`config.mk`:
```
export PLATFORM = asap7
export DESIGN_NAME = wptr_full
export DESIGN_NICKNAME = d
export VERILOG_FILES = /design/src/rtl/wptr_full.sv
export SDC_FILE = /design/constraint.sdc
export NUM_CORES = 1
export LEC_CHECK = 0
export ABC_AREA = 1
export ABC_CLOCK_PERIOD_IN_PS = 625
export BUFFER_PORTS_ARGS = -buffer_cell BUFx2_ASAP7_75t_R
export CELL_PAD_IN_SITES_DETAIL_PLACEMENT = 0
export CELL_PAD_IN_SITES_GLOBAL_PLACEMENT = 1
export CORE_MARGIN = 1
export CORE_UTILIZATION = 30
export CORNER = WC
export DETAILED_ROUTE_END_ITERATION = 8
export PLACE_DENSITY = 0.57
export SLEW_MARGIN = 30
export SYNTH_ARGS = -nofsm -noshare
export SYNTH_HDL_FRONTEND = slang
export SYNTH_SLANG_ARGS = --single-unit
```
`constraint.sdc`:
```
# times in ps, capacitances in fF
create_clock -name wclk -period 625 [get_ports wclk]
set_input_delay 125 -clock wclk [delete_from_list [all_inputs] [get_ports wclk]]
set_output_delay 125 -clock wclk [all_outputs]
set_load 0.5 [all_outputs]
```
`src/rtl/wptr_full.sv`:
```
// Write-side pointer and status stage of the async FIFO.
// Keeps the binary write pointer and publishes it in Gray code to the read
// domain. Compares it with the synchronized Gray read pointer to produce
// registered full, almost-full, occupancy and sticky overflow status.
module wptr_full #(
  parameter int ADDR_WIDTH = 4,
  parameter int AF_THRESH  = 14
) (
  input  logic                  wclk,
  input  logic                  w_nrst,
  input  logic                  winc,
  input  logic [ADDR_WIDTH:0]   sync_rptr,
  input  logic                  clr_ovf,
  output logic                  wen,
  output logic [ADDR_WIDTH-1:0] waddr,
  output logic [ADDR_WIDTH:0]   wptr,
  output logic                  full,
  output logic                  almost_full,
  output logic [ADDR_WIDTH:0]   wcount,
  output logic                  overflow
);

  localparam int PW = ADDR_WIDTH + 1;
  // Full means the write pointer is the read pointer with its top two Gray
  // bits inverted. For ADDR_WIDTH=1 this mask inverts both pointer bits.
  localparam logic [PW-1:0] FULL_MASK = PW'(32'd3) << (ADDR_WIDTH - 1);
  localparam logic [PW-1:0] AF_LEVEL  = PW'(AF_THRESH);

  function automatic logic [PW-1:0] bin2gray(input logic [PW-1:0] b);
    return b ^ {1'b0, b[PW-1:1]};
  endfunction

  function automatic logic [PW-1:0] gray2bin(input logic [PW-1:0] g);
    logic [PW-1:0] b;
    b = '0;
    b[PW-1] = g[PW-1];
    for (int i = PW - 2; i >= 0; i--) begin
      b[i] = b[i+1] ^ g[i];
    end
    return b;
  endfunction

  logic [PW-1:0] wbin_r;
  logic [PW-1:0] wptr_r;
  logic          full_r;
  logic          almost_full_r;
  logic [PW-1:0] wcount_r;
  logic          overflow_r;

  logic          wen_s;
  logic [PW-1:0] wbin_next_s;
  logic [PW-1:0] wgray_next_s;
  logic [PW-1:0] rbin_s;
  logic [PW-1:0] count_next_s;
  logic          full_next_s;
  logic          almost_full_next_s;
  logic          overflow_next_s;

  // Next-state computation: pointer advance, flags, occupancy and overflow.
  always_comb begin
    wen_s              = 1'b0;
    wbin_next_s        = wbin_r;
    wgray_next_s       = wptr_r;
    rbin_s             = '0;
    count_next_s       = '0;
    full_next_s        = 1'b0;
    almost_full_next_s = 1'b0;
    overflow_next_s    = overflow_r;

    wen_s              = winc & ~full_r;
    wbin_next_s        = wbin_r + {{ADDR_WIDTH{1'b0}}, wen_s};
    wgray_next_s       = bin2gray(wbin_next_s);
    rbin_s             = gray2bin(sync_rptr);
    count_next_s       = wbin_next_s - rbin_s;
    full_next_s        = (wgray_next_s == (sync_rptr ^ FULL_MASK));
    almost_full_next_s = (count_next_s >= AF_LEVEL);

    // An overflowing write outranks a clear in the same cycle.
    if (winc && full_r) begin
      overflow_next_s = 1'b1;
    end else if (clr_ovf) begin
      overflow_next_s = 1'b0;
    end else begin
      overflow_next_s = overflow_r;
    end
  end

  // Pointer and status registers; asynchronous reset clears everything at once.
  always_ff @(posedge wclk or negedge w_nrst) begin
    if (!w_nrst) begin
      wbin_r        <= '0;
      wptr_r        <= '0;
      full_r        <= 1'b0;
      almost_full_r <= 1'b0;
      wcount_r      <= '0;
      overflow_r    <= 1'b0;
    end else begin
      wbin_r        <= wbin_next_s;
      wptr_r        <= wgray_next_s;
      full_r        <= full_next_s;
      almost_full_r <= almost_full_next_s;
      wcount_r      <= count_next_s;
      overflow_r    <= overflow_next_s;
    end
  end

  assign wen         = wen_s;
  assign waddr       = wbin_r[ADDR_WIDTH-1:0];
  assign wptr        = wptr_r;
  assign full        = full_r;
  assign almost_full = almost_full_r;
  assign wcount      = wcount_r;
  assign overflow    = overflow_r;

endmodule

```
# After elaboration in Yosys (flattened, before gate mapping)
# Cells that the tools add are included.
dict set report word_totals {
  output_inout_bits 18
  input_bits 9
  elab_cells 22
  ff_bits 18
}
dict set report op_classes {
  n_lt_le_gt_ge 1
  n_addsub 2
  reduce_logical 2
  n_mux 2
  bitwise 8
  n_eq_ne 1
}
# op n
set op_table {}
lappend op_table {{adder 5 x 1 -> 5 bit} 1}
lappend op_table {{== test 5 bit} 1}
lappend op_table {{>= comparator 5 x 4 -> 1 bit (second input constant)} 1}
lappend op_table {{subtractor 5 bit} 1}
lappend op_table {{XOR 5 x 4 -> 5 bit} 1}
lappend op_table {{XOR 1 bit} 4}
lappend op_table {{2-to-1 mux 1 bit} 2}
lappend op_table {{NOT 2 bit} 1}
lappend op_table {{nonzero test 2 bit} 1}
lappend op_table {{bitwise AND 1 bit} 1}
lappend op_table {{logical AND 1 bit} 1}
lappend op_table {{NOT 1 bit} 1}

# Depth between registers and ports, before layout
# Gate-level depths: netlist of run 1.
dict set report logic_depth {
  depth_word 6
  ltp_mapped 10
  ltp_nobuf 10
}

# Least setup slack after synthesis of run 1
# No wires, ideal clock.
dict set report synth_path {
  path_type {input to register}
  from {input port sync_rptr[1]}
  to {register almost_full_r (netlist: almost_full)}
  arrival_ps 468.4
  setup_time_ps 36.9
  path_slack_ps 119.7
  cell_stages 10
  required_ps 588.1
  n_path_buf 1
  cell_sequence {BUFx2 INVx1 AOI21x1 NOR2x1 INVx2 FAx1 NAND3x1 AOI21x1 XOR2x2 OAI21x1}
}
dict set report synth_between {
  elab_chain_len 4
}
# item line_no
set synth_lines {}
lappend synth_lines {{from (decl)} 12} ;# input logic [ADDR_WIDTH:0] sync_rptr,
lappend synth_lines {{XOR 1 bit *} 38} ;# b[i] = b[i+1] ^ g[i];
lappend synth_lines {{XOR 1 bit} 38}
lappend synth_lines {{subtractor 5 bit *} 74} ;# count_next_s = wbin_next_s - rbin_s;
lappend synth_lines {{>= comparator 5 x 4 -> 1 bit *} 76} ;# almost_full_next_s = (count_next_s >= AF_LEVEL);
lappend synth_lines {{via almost_full_next_s} 56} ;# logic almost_full_next_s;
lappend synth_lines {{to (signal assigned)} 101} ;# almost_full_r <= almost_full_next_s;
lappend synth_lines {{to (decl)} 46} ;# logic almost_full_r;
# Mark *: on every way through the listed nets, which the timed path passes. The rest lies on a longest branch.
# A chain may end at the register's enable or synchronous reset.

# Worst setup path in the final report of run 1
dict set report layout_path {
  from {input port sync_rptr[4]}
  to {register wcount_r[4] (netlist: wcount[4])}
}
dict set report layout_between {
  elab_chain_len 5
}
# item line_no
set layout_lines {}
lappend layout_lines {{XOR 1 bit (4 in a row)} 38}
lappend layout_lines {{subtractor 5 bit *} 74}
lappend layout_lines {{via count_next_s[4]} 54} ;# logic [PW-1:0] count_next_s;
lappend layout_lines {{to (signal assigned)} 102} ;# wcount_r <= count_next_s;
lappend layout_lines {{to (decl)} 47} ;# logic [PW-1:0] wcount_r;
# Marks and branches as above.

==> impl_metrics.sql, run 1 <==
INSERT INTO impl_metrics (metric_group, metric, value, unit) VALUES
('setup_path', 'number_of_cell_instances_on_the_worst_register_to_register_path', '10', ''),
('floorplan', 'die_height', '9.62', 'microns'),
('synth', 'synth_xor_xnor_area_share', '0.138', ''),
('power_and_ir_drop', 'switching_share', '0.398', ''),
('finish', 'design_area', '21.8', 'sq um'),
('setup_path', 'crit_required', '662', 'ps'),
('global_routing', 'grt_pass1_vias', '1081', ''),
('route', 'detail_route.vias_per_cell', '4.79', ''),
('clock_tree', 'cts_made_buffers', '3', ''),
('setup_path', 'worst_path_largest_cell_delay', '67', 'ps'),
('route', 'detail_route.wirelength.m2', '116', 'microns'),
('clock_tree', 'ctsRootBufferMaster', 'BUFx2', ''),
('synth', 'yosys_top_cell_by_area', 'DFFASRHQNx1', ''),
('power_and_ir_drop', 'share_clk_of_total_power', '0.068', ''),
('setup_path', 'setup.reg_to_reg.worst_slack', '144', 'ps'),
('power_and_ir_drop', 'worst_vdd_ir', '1.23', 'mV'),
('setup_path', 'slowest_stage', 'XOR2x2', ''),
('finish', 'final_layout_size_suffix_gt1_frac', '0.347', ''),
('setup_path', 'critPathArrivalTime', '533', 'ps'),
('sta', 'skew', '5.01', 'ps'),
('clock_tree', 'clk-insertion-delay-late', '64', 'ps'),
('sta', 'worst_slack', '130', 'ps'),
('power_and_ir_drop', 'power_density', '8470', 'mW/mm^2'),
('clock_tree', 'clkSlewWorstSetupHoldPaths', '44', 'ps'),
('route', 'wire_per_inst', '1.24', 'microns'),
('setup_path', 'critPathLaunchType', 'primary input', ''),
('clock_tree', 'tritoncts_sinks', '17', ''),
('synth', 'yosysUniqueCellTypes', '24', ''),
('setup_path', 'setup_cp_type', 'in -> reg', ''),
('route', 'm3_length', '135', 'microns'),
('route', 'drtAntennaViolNets', '0', ''),
('power_and_ir_drop', 'p_switching', '73.4', 'uW'),
('floorplan', 'boundaryPins', '27', ''),
('synth', 'synth.ff_latch_count', '17', ''),
('floorplan', 'fp.dieW', '9.62', 'microns'),
('synth', 'synth_common_cells', '34 x INVx1, 17 x DFFASRHQNx1, 13 x XOR2x2', ''),
('power_and_ir_drop', 'seq_power_share', '0.287', ''),
('synth', 'synth_top_cell_area_share', '0.370', ''),
('synth', 'synthArstFlopShare', '1.00', ''),
('outcome', 'status', 'complete, no violations', ''),
('finish', 'final_net_count', '187', ''),
('finish', 'syn2layout_area_growth', '25.2', '%'),
('clock_tree', 'cts_htree_levels', '1', ''),
('synth', 'yosys.cell_count.top_type', 'INVx1', ''),
('synth', 'synthSimpleGateAreaFrac', '0.192', ''),
('setup_path', 'path_max_fanout', '5', ''),
('synth', 'yosys_most_used_dff', 'DFFASRHQNx1', ''),
('floorplan', 'floorplan.rows', '27', ''),
('clock_tree', 'cts_resized', '0', ''),
('global_routing', 'grt_start_max_net_pins', '18', ''),
('global_routing', 'grt_pass1_wl', '485', 'microns'),
('sta', 'grt_setup_unrepaired', 'no', ''),
('route', 'route.vias.total', '1102', ''),
('sta', 'hold_viol', '0', ''),
('setup_path', 'worst-path-stages', '11', ''),
('floorplan', 'floorplan.die_area', '92.5', 'sq um'),
('route', 'firstDrtPassIters', '2', ''),
('floorplan', 'floorplan_core_area', '55.1', 'sq um'),
('place', 'place.detailed.hpwl', '250', 'microns'),
('synth', 'syn_area', '17.4', 'sq um'),
('sta', 'final-max-slew-violation-count', '0', ''),
('place', 'post-place-ws', '54.2', 'ps'),
('global_routing', 'gr-total-overflow', '0', ''),
('sta', 'final.period_utilization', '0.793', ''),
('hold_path', 'worstHoldPathType', 'in -> async', ''),
('global_routing', 'gr-usage-all-layers', '0.0422', ''),
('place', 'placement_stage_cell_area', '21.5', 'sq um'),
('power_and_ir_drop', 'static-leakage-power', '179', 'nW'),
('setup_path', 'critical_path.top_delay_family', 'simple AND/OR/NAND/NOR gates', ''),
('sta', 'maxSlewHeadroom', '0.625', ''),
('synth', 'postSynthCellCount', '131', '');
[cell type report]
cell class / count / area [sq um] / share of cell area
flip-flops and latches: 17 / 6.44 / 0.296
multi-input cells: 75 / 9.17 / 0.421
well taps: 54 / 1.57 / 0.0722
clock buffers: 4 / 0.292 / 0.0134
inverters: 37 / 1.68 / 0.0769
repair buffers: 26 / 1.90 / 0.0870
tie cells: 17 / 0.744 / 0.0341
[path summary, 6_finish.rpt]
kind / endpoint
max in group asynchronous: wcount[4]
setup / recovery: wcount[4]
hold / removal: wbin_r[4]
min in group wclk: overflow
setup reg to reg: wcount[4]
hold reg to reg: overflow
[flip-flops by register name, summed over array words and instances, names as in the netlist]
register	flops
wptr	4
full	1
overflow	1
almost_full	1
wbin_r	5
wcount	5
[cells in the final DEF, fill, tap and decap left out, types with 2 or more instances in the layout]
| master | count |
|---|---|
| AO21x1 | 2 |
| AOI21x1 | 10 |
| NOR2x2 | 2 |
| BUFx2 | 30 |
| OAI21x1 | 12 |
| XNOR2x2 | 2 |
| INVx2 | 2 |
| INVx1 | 34 |
| NOR2x1 | 8 |
| NAND3x1 | 2 |
| XOR2x2 | 13 |
| DFFASRHQNx1 | 17 |
| OA21x2 | 2 |
| AND2x4 | 2 |
| AND2x2 | 3 |
| NAND2x2 | 4 |
| NAND2x1 | 8 |
| TIEHIx1 | 17 |
[logic make-up after synthesis]
group	Yosys count
adders and majority gates	1
and+or+nand+nor	31
other	1
xor gates and xnor gates	15
AOI/OAI and AO/OA	28
DFF	17
buffers and inverters	38
[metrics by stage]
step	total power [mW]	hold WS [ps]	instances
6_report	0.185	64.9	230
5_1_grt	0.194	64.9	230
4_1_cts	0.187	66.5	230
3_3_place_gp	0.174	100	226
3_5_place_dp	0.175	102	226
2_1_floorplan	0.150	96.8	147
[layer usage]
| layer | vias up | part of all wire | track usage |
|---|---|---|---|
| M7 | - | 0 | 0 |
| M6 | 0 | 0 | 0 |
| M5 | 0 | 0.056 | 0.0243 |
| M4 | 13 | 0.056 | 0.00912 |
| M3 | 37 | 0.47 | 0.0828 |
| M2 | 593 | 0.41 | 0.0902 |
| M1 | 459 | - | - |
[power groups by stage]
| stage | Sequential [mW] | Combinational [mW] | Clock (mW) |
|---|---|---|---|
| 2_1_floorplan | 0.0534 | 0.0965 | 0 |
| 3_3_place_gp | 0.0537 | 0.120 | 0 |
| 3_5_place_dp | 0.0541 | 0.120 | 0 |
| 4_1_cts | 0.0532 | 0.121 | 0.0129 |
| 5_1_grt | 0.0540 | 0.126 | 0.0135 |
| 6_report | 0.0530 | 0.119 | 0.0125 |
(Power assumes the default switching activity.)
==> run 2: changes to the inputs <==
--- a/config.mk
+++ b/config.mk
@@ -6,7 +6,7 @@
 export NUM_CORES = 1
 export LEC_CHECK = 0
 export ABC_AREA = 1
-export ABC_CLOCK_PERIOD_IN_PS = 625
+export ABC_CLOCK_PERIOD_IN_PS = 410
 export BUFFER_PORTS_ARGS = -buffer_cell BUFx2_ASAP7_75t_R
 export CELL_PAD_IN_SITES_DETAIL_PLACEMENT = 0
 export CELL_PAD_IN_SITES_GLOBAL_PLACEMENT = 1
@@ -14,7 +14,7 @@
 export CORE_UTILIZATION = 30
 export CORNER = WC
 export DETAILED_ROUTE_END_ITERATION = 8
-export PLACE_DENSITY = 0.57
+export PLACE_DENSITY = 0.59
 export SLEW_MARGIN = 30
 export SYNTH_ARGS = -nofsm -noshare
 export SYNTH_HDL_FRONTEND = slang
==> constraint.sdc (replaced) <==
# times in ps, capacitances in fF
create_clock -name wclk -period 410 [get_ports wclk]
set_input_delay 82 -clock wclk [delete_from_list [all_inputs] [get_ports wclk]]
set_output_delay 82 -clock wclk [all_outputs]
set_load 0.5 [all_outputs]
==> impl_metrics.sql, run 2 (synthesized netlist as in run 1, its figures left out) <==
INSERT INTO impl_metrics (metric_group, metric, value, unit) VALUES
('power_and_ir_drop', 'internal_power', '191', 'uW'),
('power_and_ir_drop', 'p_switching', '118', 'uW'),
('place', 'globalplace.congestion', '0.500', ''),
('floorplan', 'die_height', '9.62', 'microns'),
('global_routing', 'grt_pass1_vias', '1300', ''),
('run', 'max_cap_viol_count', '0', ''),
('clock_tree', 'cts_htree_levels', '1', ''),
('setup_path', 'setup.reg_to_reg.worst_slack', '-44', 'ps'),
('floorplan', 'floorplan.rows', '27', ''),
('power_and_ir_drop', 'pwr-share-comb', '0.678', ''),
('setup_path', 'number_of_cell_instances_on_the_worst_register_to_register_path', '10', ''),
('clock_tree', 'cts-hold-fix-buffers', '0', ''),
('power_and_ir_drop', 'power_density', '12400', 'mW/mm^2'),
('power_and_ir_drop', 'static-leakage-power', '229', 'nW'),
('clock_tree', 'clkSlewWorstSetupHoldPaths', '44', 'ps'),
('floorplan', 'floorplan_core_area', '55.1', 'sq um'),
('route', 'firstDrtPassIters', '2', ''),
('setup_path', 'crit_required', '446', 'ps'),
('global_routing', 'grt_pass1_wl', '539', 'microns'),
('sta', 'tightest_slew', '118', 'ps'),
('power_and_ir_drop', 'worst_vdd_ir', '2.07', 'mV'),
('global_routing', 'gr-usage-all-layers', '0.0457', ''),
('route', 'route.detailed.drc', '0', ''),
('route', 'drtAntennaViolNets', '0', ''),
('power_and_ir_drop', 'seq_power_share', '0.261', ''),
('finish', 'final_net_count', '222', ''),
('clock_tree', 'tritoncts', 'built', ''),
('global_routing', 'gr-total-overflow', '0', ''),
('outcome', 'status', 'finished with violations', ''),
('setup_path', 'critPathCaptureType', 'flip-flop', ''),
('route', 'routed_wl', '296', 'microns'),
('route', 'drt_iter0_markers', '4', ''),
('route', 'detail_route.vias_per_cell', '4.64', ''),
('sta', 'setup_viol_count_final', '5', ''),
('sta', 'worst_slack', '-44.0', 'ps'),
('setup_path', 'critPathLaunchType', 'flip-flop', ''),
('finish', 'fin_cells', '265', ''),
('clock_tree', 'tritoncts_sinks', '17', ''),
('hold_path', 'worstHoldPathType', 'in -> async', ''),
('outcome', 'failing_checks', 'negative setup slack', ''),
('route', 'highest_layer', 'M5', ''),
('floorplan', 'fp.dieW', '9.62', 'microns'),
('place', 'dp.cells', '261', ''),
('power_and_ir_drop', 'switching_share', '0.382', ''),
('route', 'route.vias.total', '1229', ''),
('floorplan', 'floorplan.die_area', '92.5', 'sq um'),
('clock_tree', 'ctsRootBufferMaster', 'BUFx2', ''),
('place', 'post-place-ws', '-77.8', 'ps'),
('sta', 'timing.fmax', '2200', 'MHz'),
('setup_path', 'setup_cp_type', 'reg -> reg', ''),
('route', 'm4_length', '16', 'microns'),
('finish', 'most-common-layout-cells', '55 x BUFx2, 31 x INVx1, 17 x DFFASRHQNx1, 17 x TIEHIx1, 13 x XOR2x2', ''),
('setup_path', 'path_max_fanout', '4', ''),
('finish', 'layout.cells.most_common', 'BUFx2', ''),
('global_routing', 'grt_start_max_net_pins', '18', ''),
('floorplan', 'boundaryPins', '27', ''),
('power_and_ir_drop', 'share_clk_of_total_power', '0.061', ''),
('place', 'portbufs', '26', ''),
('clock_tree', 'clk-insertion-delay-late', '64', 'ps'),
('finish', 'fin_util', '0.452', ''),
('sta', 'final.period_utilization', '1.11', ''),
('route', 'detail_route.wirelength.m2', '112', 'microns'),
('finish', 'final_layout_size_suffix_gt1_frac', '0.483', ''),
('sta', 'grt_setup_unrepaired', 'yes', ''),
('finish', 'syn2layout_area_growth', '43.1', '%'),
('sta', 'final-max-slew-violation-count', '0', ''),
('clock_tree', 'cts_made_buffers', '3', ''),
('floorplan', 'initial_core_utilization', '0.316', ''),
('route', 'wire_per_inst', '1.12', 'microns'),
('sta', 'skew', '5.73', 'ps'),
('clock_tree', 'cts_setup_buffers', '0', ''),
('place', 'place.detailed.hpwl', '271', 'microns'),
('route', 'm3_length', '152', 'microns'),
('sta', 'final_period_minus_worst_setup_slack', '454', 'ps'),
('finish', 'diodes', '0', ''),
('setup_path', 'critPathArrivalTime', '490', 'ps'),
('sta', 'hold_viol', '0', ''),
('sta', 'maxSlewHeadroom', '0.631', ''),
('clock_tree', 'clockBufferDepth', '2', '');
run 2: cell types whose count changed in the layout (fill, tap and decap cells not counted):
| cell | change |
|---|---|
| NOR2x1 | -1 |
| BUFx6f | +3 |
| INVx1 | -3 |
| INVx2 | +2 |
| NAND2x1 | -2 |
| BUFx2 | +25 |
| NOR2x2 | +1 |
| NAND2x2 | +2 |
| BUFx3 | +7 |
| INVx4 | +1 |
run 2: worst max-delay path, cell delays in order (launching register included):
cell and delay, ps:
DFFASRHQNx1 115, NAND2x2 36, NOR2x2 25, NAND2x2 33
NOR2x2 27, XOR2x2 55, XOR2x2 59, INVx2 14
NAND3x1 18, NAND2x1 23, OAI21x1 20
run 2: area by class of cell:
| cell class | count | area, sq um |
|---|---|---|
| fill | 308 | 30.2 |
| multi-input combinational | 75 | 9.35 |
| sequential | 17 | 6.44 |
| timing repair buffer | 61 | 4.77 |
| inverter | 37 | 1.75 |
| tap | 54 | 1.57 |
| tie | 17 | 0.744 |
| clock buffer | 4 | 0.292 |
run 2: power groups by stage:
stage	combinational (mW)	clock (mW)	sequential (mW)
after detailed placement	0.207	0	0.0824
after global placement	0.206	0	0.0819
after CTS	0.212	0.0196	0.0811
final	0.210	0.0189	0.0808
after floorplan	0.149	0	0.0813
after global routing	0.223	0.0206	0.0822
run 2: repair_timing:
action / CTS / global route
pin swaps: 6 / 5
setup endpoints to repair: 5 / 6
gates resized for setup: 3 / 3
endpoints found under the hold margin: 0 / 0
run 2: worst paths after layout:
| check | start | endpoint |
|---|---|---|
| min in group wclk | clr_ovf | overflow |
| max | full | almost_full |
| max in group asynchronous | w_nrst | wcount[2] |
| max reg2reg | full | almost_full |
| min reg2reg | overflow | overflow |
| min | w_nrst | wbin_r[4] |
run 2: metrics by stage:
step	TNS [ps]	cell area [sq um]	power [mW]	hold WS, ps
floorplan	-112	18.3	0.230	53.8
global placement	-307	24.5	0.288	100
detailed placement	-336	24.5	0.289	103
CTS	-193	24.9	0.313	21.5
global route	-265	24.9	0.326	21.3
finish	-172	24.9	0.310	23.0
run 2: per-layer routing:
metal | track usage | up-vias
M2 | 0.0935 | 639
M6 | 0 | 0
M3 | 0.0962 | 44
M1 | - | 529
M7 | 0 | -
M4 | 0.00912 | 17
M5 | 0.0233 | 0
==> run 3: changes to the inputs <==
==> config.mk (replaced) <==
export PLATFORM = asap7
export DESIGN_NAME = wptr_full
export DESIGN_NICKNAME = d
export VERILOG_FILES = /design/src/rtl/wptr_full.sv
export SDC_FILE = /design/constraint.sdc
export NUM_CORES = 1
export LEC_CHECK = 0
export ABC_AREA = 0
export ABC_CLOCK_PERIOD_IN_PS = 410
export BUFFER_PORTS_ARGS = -buffer_cell BUFx3_ASAP7_75t_R
export CELL_PAD_IN_SITES_DETAIL_PLACEMENT = 0
export CELL_PAD_IN_SITES_GLOBAL_PLACEMENT = 1
export CORE_MARGIN = 1
export CORE_UTILIZATION = 30
export CORNER = WC
export DETAILED_ROUTE_END_ITERATION = 8
export PLACE_DENSITY = 0.6
export SYNTH_ARGS = -nofsm -noshare
export SYNTH_HDL_FRONTEND = slang
export SYNTH_SLANG_ARGS = --single-unit
==> impl_metrics.sql, run 3 <==
INSERT INTO impl_metrics (metric_group, metric, value, unit) VALUES
('synth', 'synthSimpleGateAreaFrac', '0.144', ''),
('route', 'm4_length', '27', 'microns'),
('synth', 'synth.ff_latch_count', '17', ''),
('sta', 'hold_viol', '0', ''),
('synth', 'syn_avg_cell_area', '0.150', 'sq um'),
('route', 'route.detailed.drc', '0', ''),
('route', 'drt_iter0_markers', '13', ''),
('run', 'max_cap_viol_count', '0', ''),
('finish', 'most-common-layout-cells', '41 x BUFx2, 28 x BUFx3, 24 x INVx1', ''),
('place', 'place.detailed.hpwl', '243', 'microns'),
('sta', 'final_period_minus_worst_setup_slack', '577', 'ps'),
('sta', 'maxSlewHeadroom', '0.740', ''),
('power_and_ir_drop', 'worst_vdd_ir', '2.83', 'mV'),
('floorplan', 'die_height', '9.06', 'microns'),
('synth', 'yosysUniqueCellTypes', '25', ''),
('setup_path', 'path_max_fanout', '2', ''),
('synth', 'synthArstFlopShare', '1.00', ''),
('power_and_ir_drop', 'pwr-share-comb', '0.701', ''),
('synth', 'synth_xor_xnor_area_share', '0.215', ''),
('setup_path', 'critical_path.most_common_cell', 'XOR2x2', ''),
('sta', 'final.period_utilization', '1.41', ''),
('global_routing', 'groute.layer.m3.usage', '0.0982', ''),
('clock_tree', 'ctsRootBufferMaster', 'BUFx2', ''),
('floorplan', 'floorplan_core_area', '47.4', 'sq um'),
('floorplan', 'fp.dieW', '9.06', 'microns'),
('global_routing', 'globalRoutem2Util', '0.0971', ''),
('global_routing', 'gr-total-overflow', '0', ''),
('hold_path', 'worstHoldPathType', 'in -> async', ''),
('sta', 'timing.fmax', '1730', 'MHz'),
('clock_tree', 'cts-hold-fix-buffers', '0', ''),
('synth', 'area_fraction_in_compound_gates_after_synthesis', '0.107', ''),
('setup_path', 'critPathArrivalTime', '616', 'ps'),
('setup_path', 'setup_cp_type', 'in -> reg', ''),
('floorplan', 'initial_core_utilization', '0.316', ''),
('synth', 'postSynthCellCount', '100', ''),
('synth', 'ys_seq_area_frac', '0.431', ''),
('sta', 'grt_setup_unrepaired', 'yes', ''),
('floorplan', 'floorplan.rows', '25', ''),
('setup_path', 'critPathLaunchType', 'primary input', ''),
('synth', 'synth.area.top_cells', 'DFFASRHQNx1 43%, XNOR2x2 16%, INVx1 7.0%', ''),
('finish', 'layout.cells.most_common', 'BUFx2', ''),
('finish', 'fillCellCount', '274', ''),
('finish', 'final_net_count', '199', ''),
('synth', 'synth_common_cells', '24 x INVx1, 17 x DFFASRHQNx1, 15 x XNOR2x2', ''),
('setup_path', 'slowest_stage', 'OR5x1', ''),
('setup_path', 'critPathCaptureType', 'flip-flop', ''),
('sta', 'final-max-slew-violation-count', '0', ''),
('floorplan', 'boundaryPins', '27', ''),
('finish', 'final_layout_size_suffix_gt1_frac', '0.617', ''),
('route', 'route.vias.total', '1089', ''),
('route', 'firstDrtPassIters', '2', ''),
('route', 'wire_per_inst', '1.21', 'microns'),
('global_routing', 'gr-usage-all-layers', '0.0483', ''),
('synth', 'yosys.cell_count.top_type', 'INVx1', ''),
('finish', 'diodes', '0', ''),
('global_routing', 'grt.busiest_layer', 'M3', ''),
('global_routing', 'grt_pass1_vias', '1144', ''),
('global_routing', 'gr-usage-m4', '0.0217', ''),
('clock_tree', 'tritoncts', 'built', ''),
('sta', 'skew', '5.58', 'ps'),
('sta', 'totalNegativeSetupSlack', '-541', 'ps'),
('route', 'routed_wl', '288', 'microns'),
('outcome', 'failing_checks', 'negative setup slack', ''),
('route', 'detail_route.vias_per_cell', '4.58', ''),
('synth', 'synth_top_cell_area_share', '0.431', ''),
('power_and_ir_drop', 'power_density', '14200', 'mW/mm^2'),
('place', 'post-place-ws', '-259', 'ps'),
('synth', 'yosys_top_cell_by_area', 'DFFASRHQNx1', ''),
('place', 'dp.cells', '227', ''),
('route', 'detail_route.wirelength.m2', '106', 'microns'),
('power_and_ir_drop', 'internal_power', '228', 'uW'),
('clock_tree', 'cts_htree_levels', '1', ''),
('clock_tree', 'cts_made_buffers', '3', ''),
('finish', 'syn2layout_area_growth', '56.4', '%'),
('power_and_ir_drop', 'p_switching', '105', 'uW'),
('sta', 'worst_slack', '-167', 'ps'),
('clock_tree', 'clockBufferDepth', '2', ''),
('synth', 'syn_area', '15.0', 'sq um'),
('synth', 'synth_fa_ha_area_frac', '0.0136', ''),
('power_and_ir_drop', 'seq_power_share', '0.240', ''),
('clock_tree', 'tritoncts_sinks', '17', ''),
('global_routing', 'grt_pass1_wl', '493', 'microns'),
('power_and_ir_drop', 'share_clk_of_total_power', '0.059', ''),
('synth', 'yosys_most_used_dff', 'DFFASRHQNx1', ''),
('floorplan', 'floorplan.die_area', '82.1', 'sq um'),
('finish', 'fin_cells', '238', ''),
('route', 'm3_length', '141', 'microns'),
('setup_path', 'worst_path_largest_cell_delay', '60', 'ps'),
('synth', 'combinational_family_with_the_most_area_after_synthesis', 'XOR/XNOR gates', ''),
('clock_tree', 'clkSlewWorstSetupHoldPaths', '47', 'ps'),
('clock_tree', 'clk-insertion-delay-late', '65', 'ps'),
('route', 'drtAntennaViolNets', '0', ''),
('outcome', 'status', 'finished with violations', ''),
('setup_path', 'crit_required', '449', 'ps'),
('setup_path', 'path_cells', 'BUFx12f > XOR2x2 > XNOR2x2 > XOR2x2 > XNOR2x2 > AND2x4 > FAx1 > INVx1 > OR5x1 > OA211x2 > XOR2x2 > AO31x2', ''),
('finish', 'fin_util', '0.494', ''),
('place', 'portbufs', '26', ''),
('global_routing', 'grt_start_max_net_pins', '18', ''),
('sta', 'setup_viol_count_final', '6', ''),
('power_and_ir_drop', 'switching_share', '0.316', ''),
('power_and_ir_drop', 'static-leakage-power', '233', 'nW'),
('synth', 'ys.warnings.count', '1', ''),
('sta', 'tightest_slew', '83.3', 'ps'),
('place', 'globalplace.congestion', '0.494', '');
[run 3: kinds of logic after synthesis]
logic type / after synthesis
and+or+nand+nor: 23
other: 1
xor gates and xnor gates: 20
buffers and inverters: 27
adders and majority gates: 1
AOI/OAI and AO/OA: 11
DFF: 17
[run 3: power groups by stage]
| stage | combinational (mW) | sequential [mW] | clock [mW] |
|---|---|---|---|
| 2_1_floorplan | 0.139 | 0.0807 | 0 |
| 3_3_place_gp | 0.221 | 0.0811 | 0 |
| 3_5_place_dp | 0.222 | 0.0814 | 0 |
| 4_1_cts | 0.240 | 0.0800 | 0.0206 |
| 5_1_grt | 0.246 | 0.0811 | 0.0219 |
| 6_report | 0.234 | 0.0799 | 0.0196 |
[run 3: per-stage QoR]
| step | instance area, sq um | hold WS (ps) | total power [mW] |
|---|---|---|---|
| 2_1_floorplan | 15.7 | 53.8 | 0.219 |
| 3_3_place_gp | 22.0 | 93.4 | 0.302 |
| 3_5_place_dp | 22.0 | 93.4 | 0.303 |
| 4_1_cts | 23.3 | 7.49 | 0.340 |
| 5_1_grt | 23.4 | 5.23 | 0.349 |
| 6_report | 23.4 | 9.51 | 0.333 |
[run 3: metal layers]
layer	vias up	share of wire
M5	0	0.042
M4	14	0.094
M6	0	0
M7	-	0
M2	570	0.37
M3	43	0.49
M1	462	-
[run 3: final cells by class]
class | instances | area [sq um] | area share
clock buffers | 4 | 0.292 | 0.0125
inverters | 27 | 1.28 | 0.0548
multi-input cells | 55 | 7.36 | 0.315
flip-flops and latches | 17 | 6.44 | 0.275
well taps | 50 | 1.46 | 0.0623
tie cells | 17 | 0.744 | 0.0318
repair buffers | 68 | 5.82 | 0.249
[run 3: worst max-delay path: cells and delay by family]
family | cells | cell delay (ps)
simple gates | 2 | 90
fa+ha+maj | 1 | 37
buf+inv | 2 | 45
compound gates | 2 | 91
xor+xnor | 5 | 270
[run 3: final timing paths]
check                           depth (start not counted)         start           to  slack, ps
max in group asynchronous                               1        w_nrst    wbin_r[2]        371
min in group wclk                                       2          winc     overflow         42
worst min register to register                          2      overflow     overflow        103
worst max-delay path                                   12  sync_rptr[4]  almost_full       -167
worst min-delay path                                    1        w_nrst    wcount[3]         10
worst max register to register                         11          full  almost_full       -144
[run 3: timing repair]
item / 4_1_cts / 5_1_grt
gates resized for setup: 15 / 1
endpoints found under the setup margin: 6 / 6
endpoints found under the hold margin: 0 / 0
pin swaps: 14 / 6
setup buffers: 9 / 3
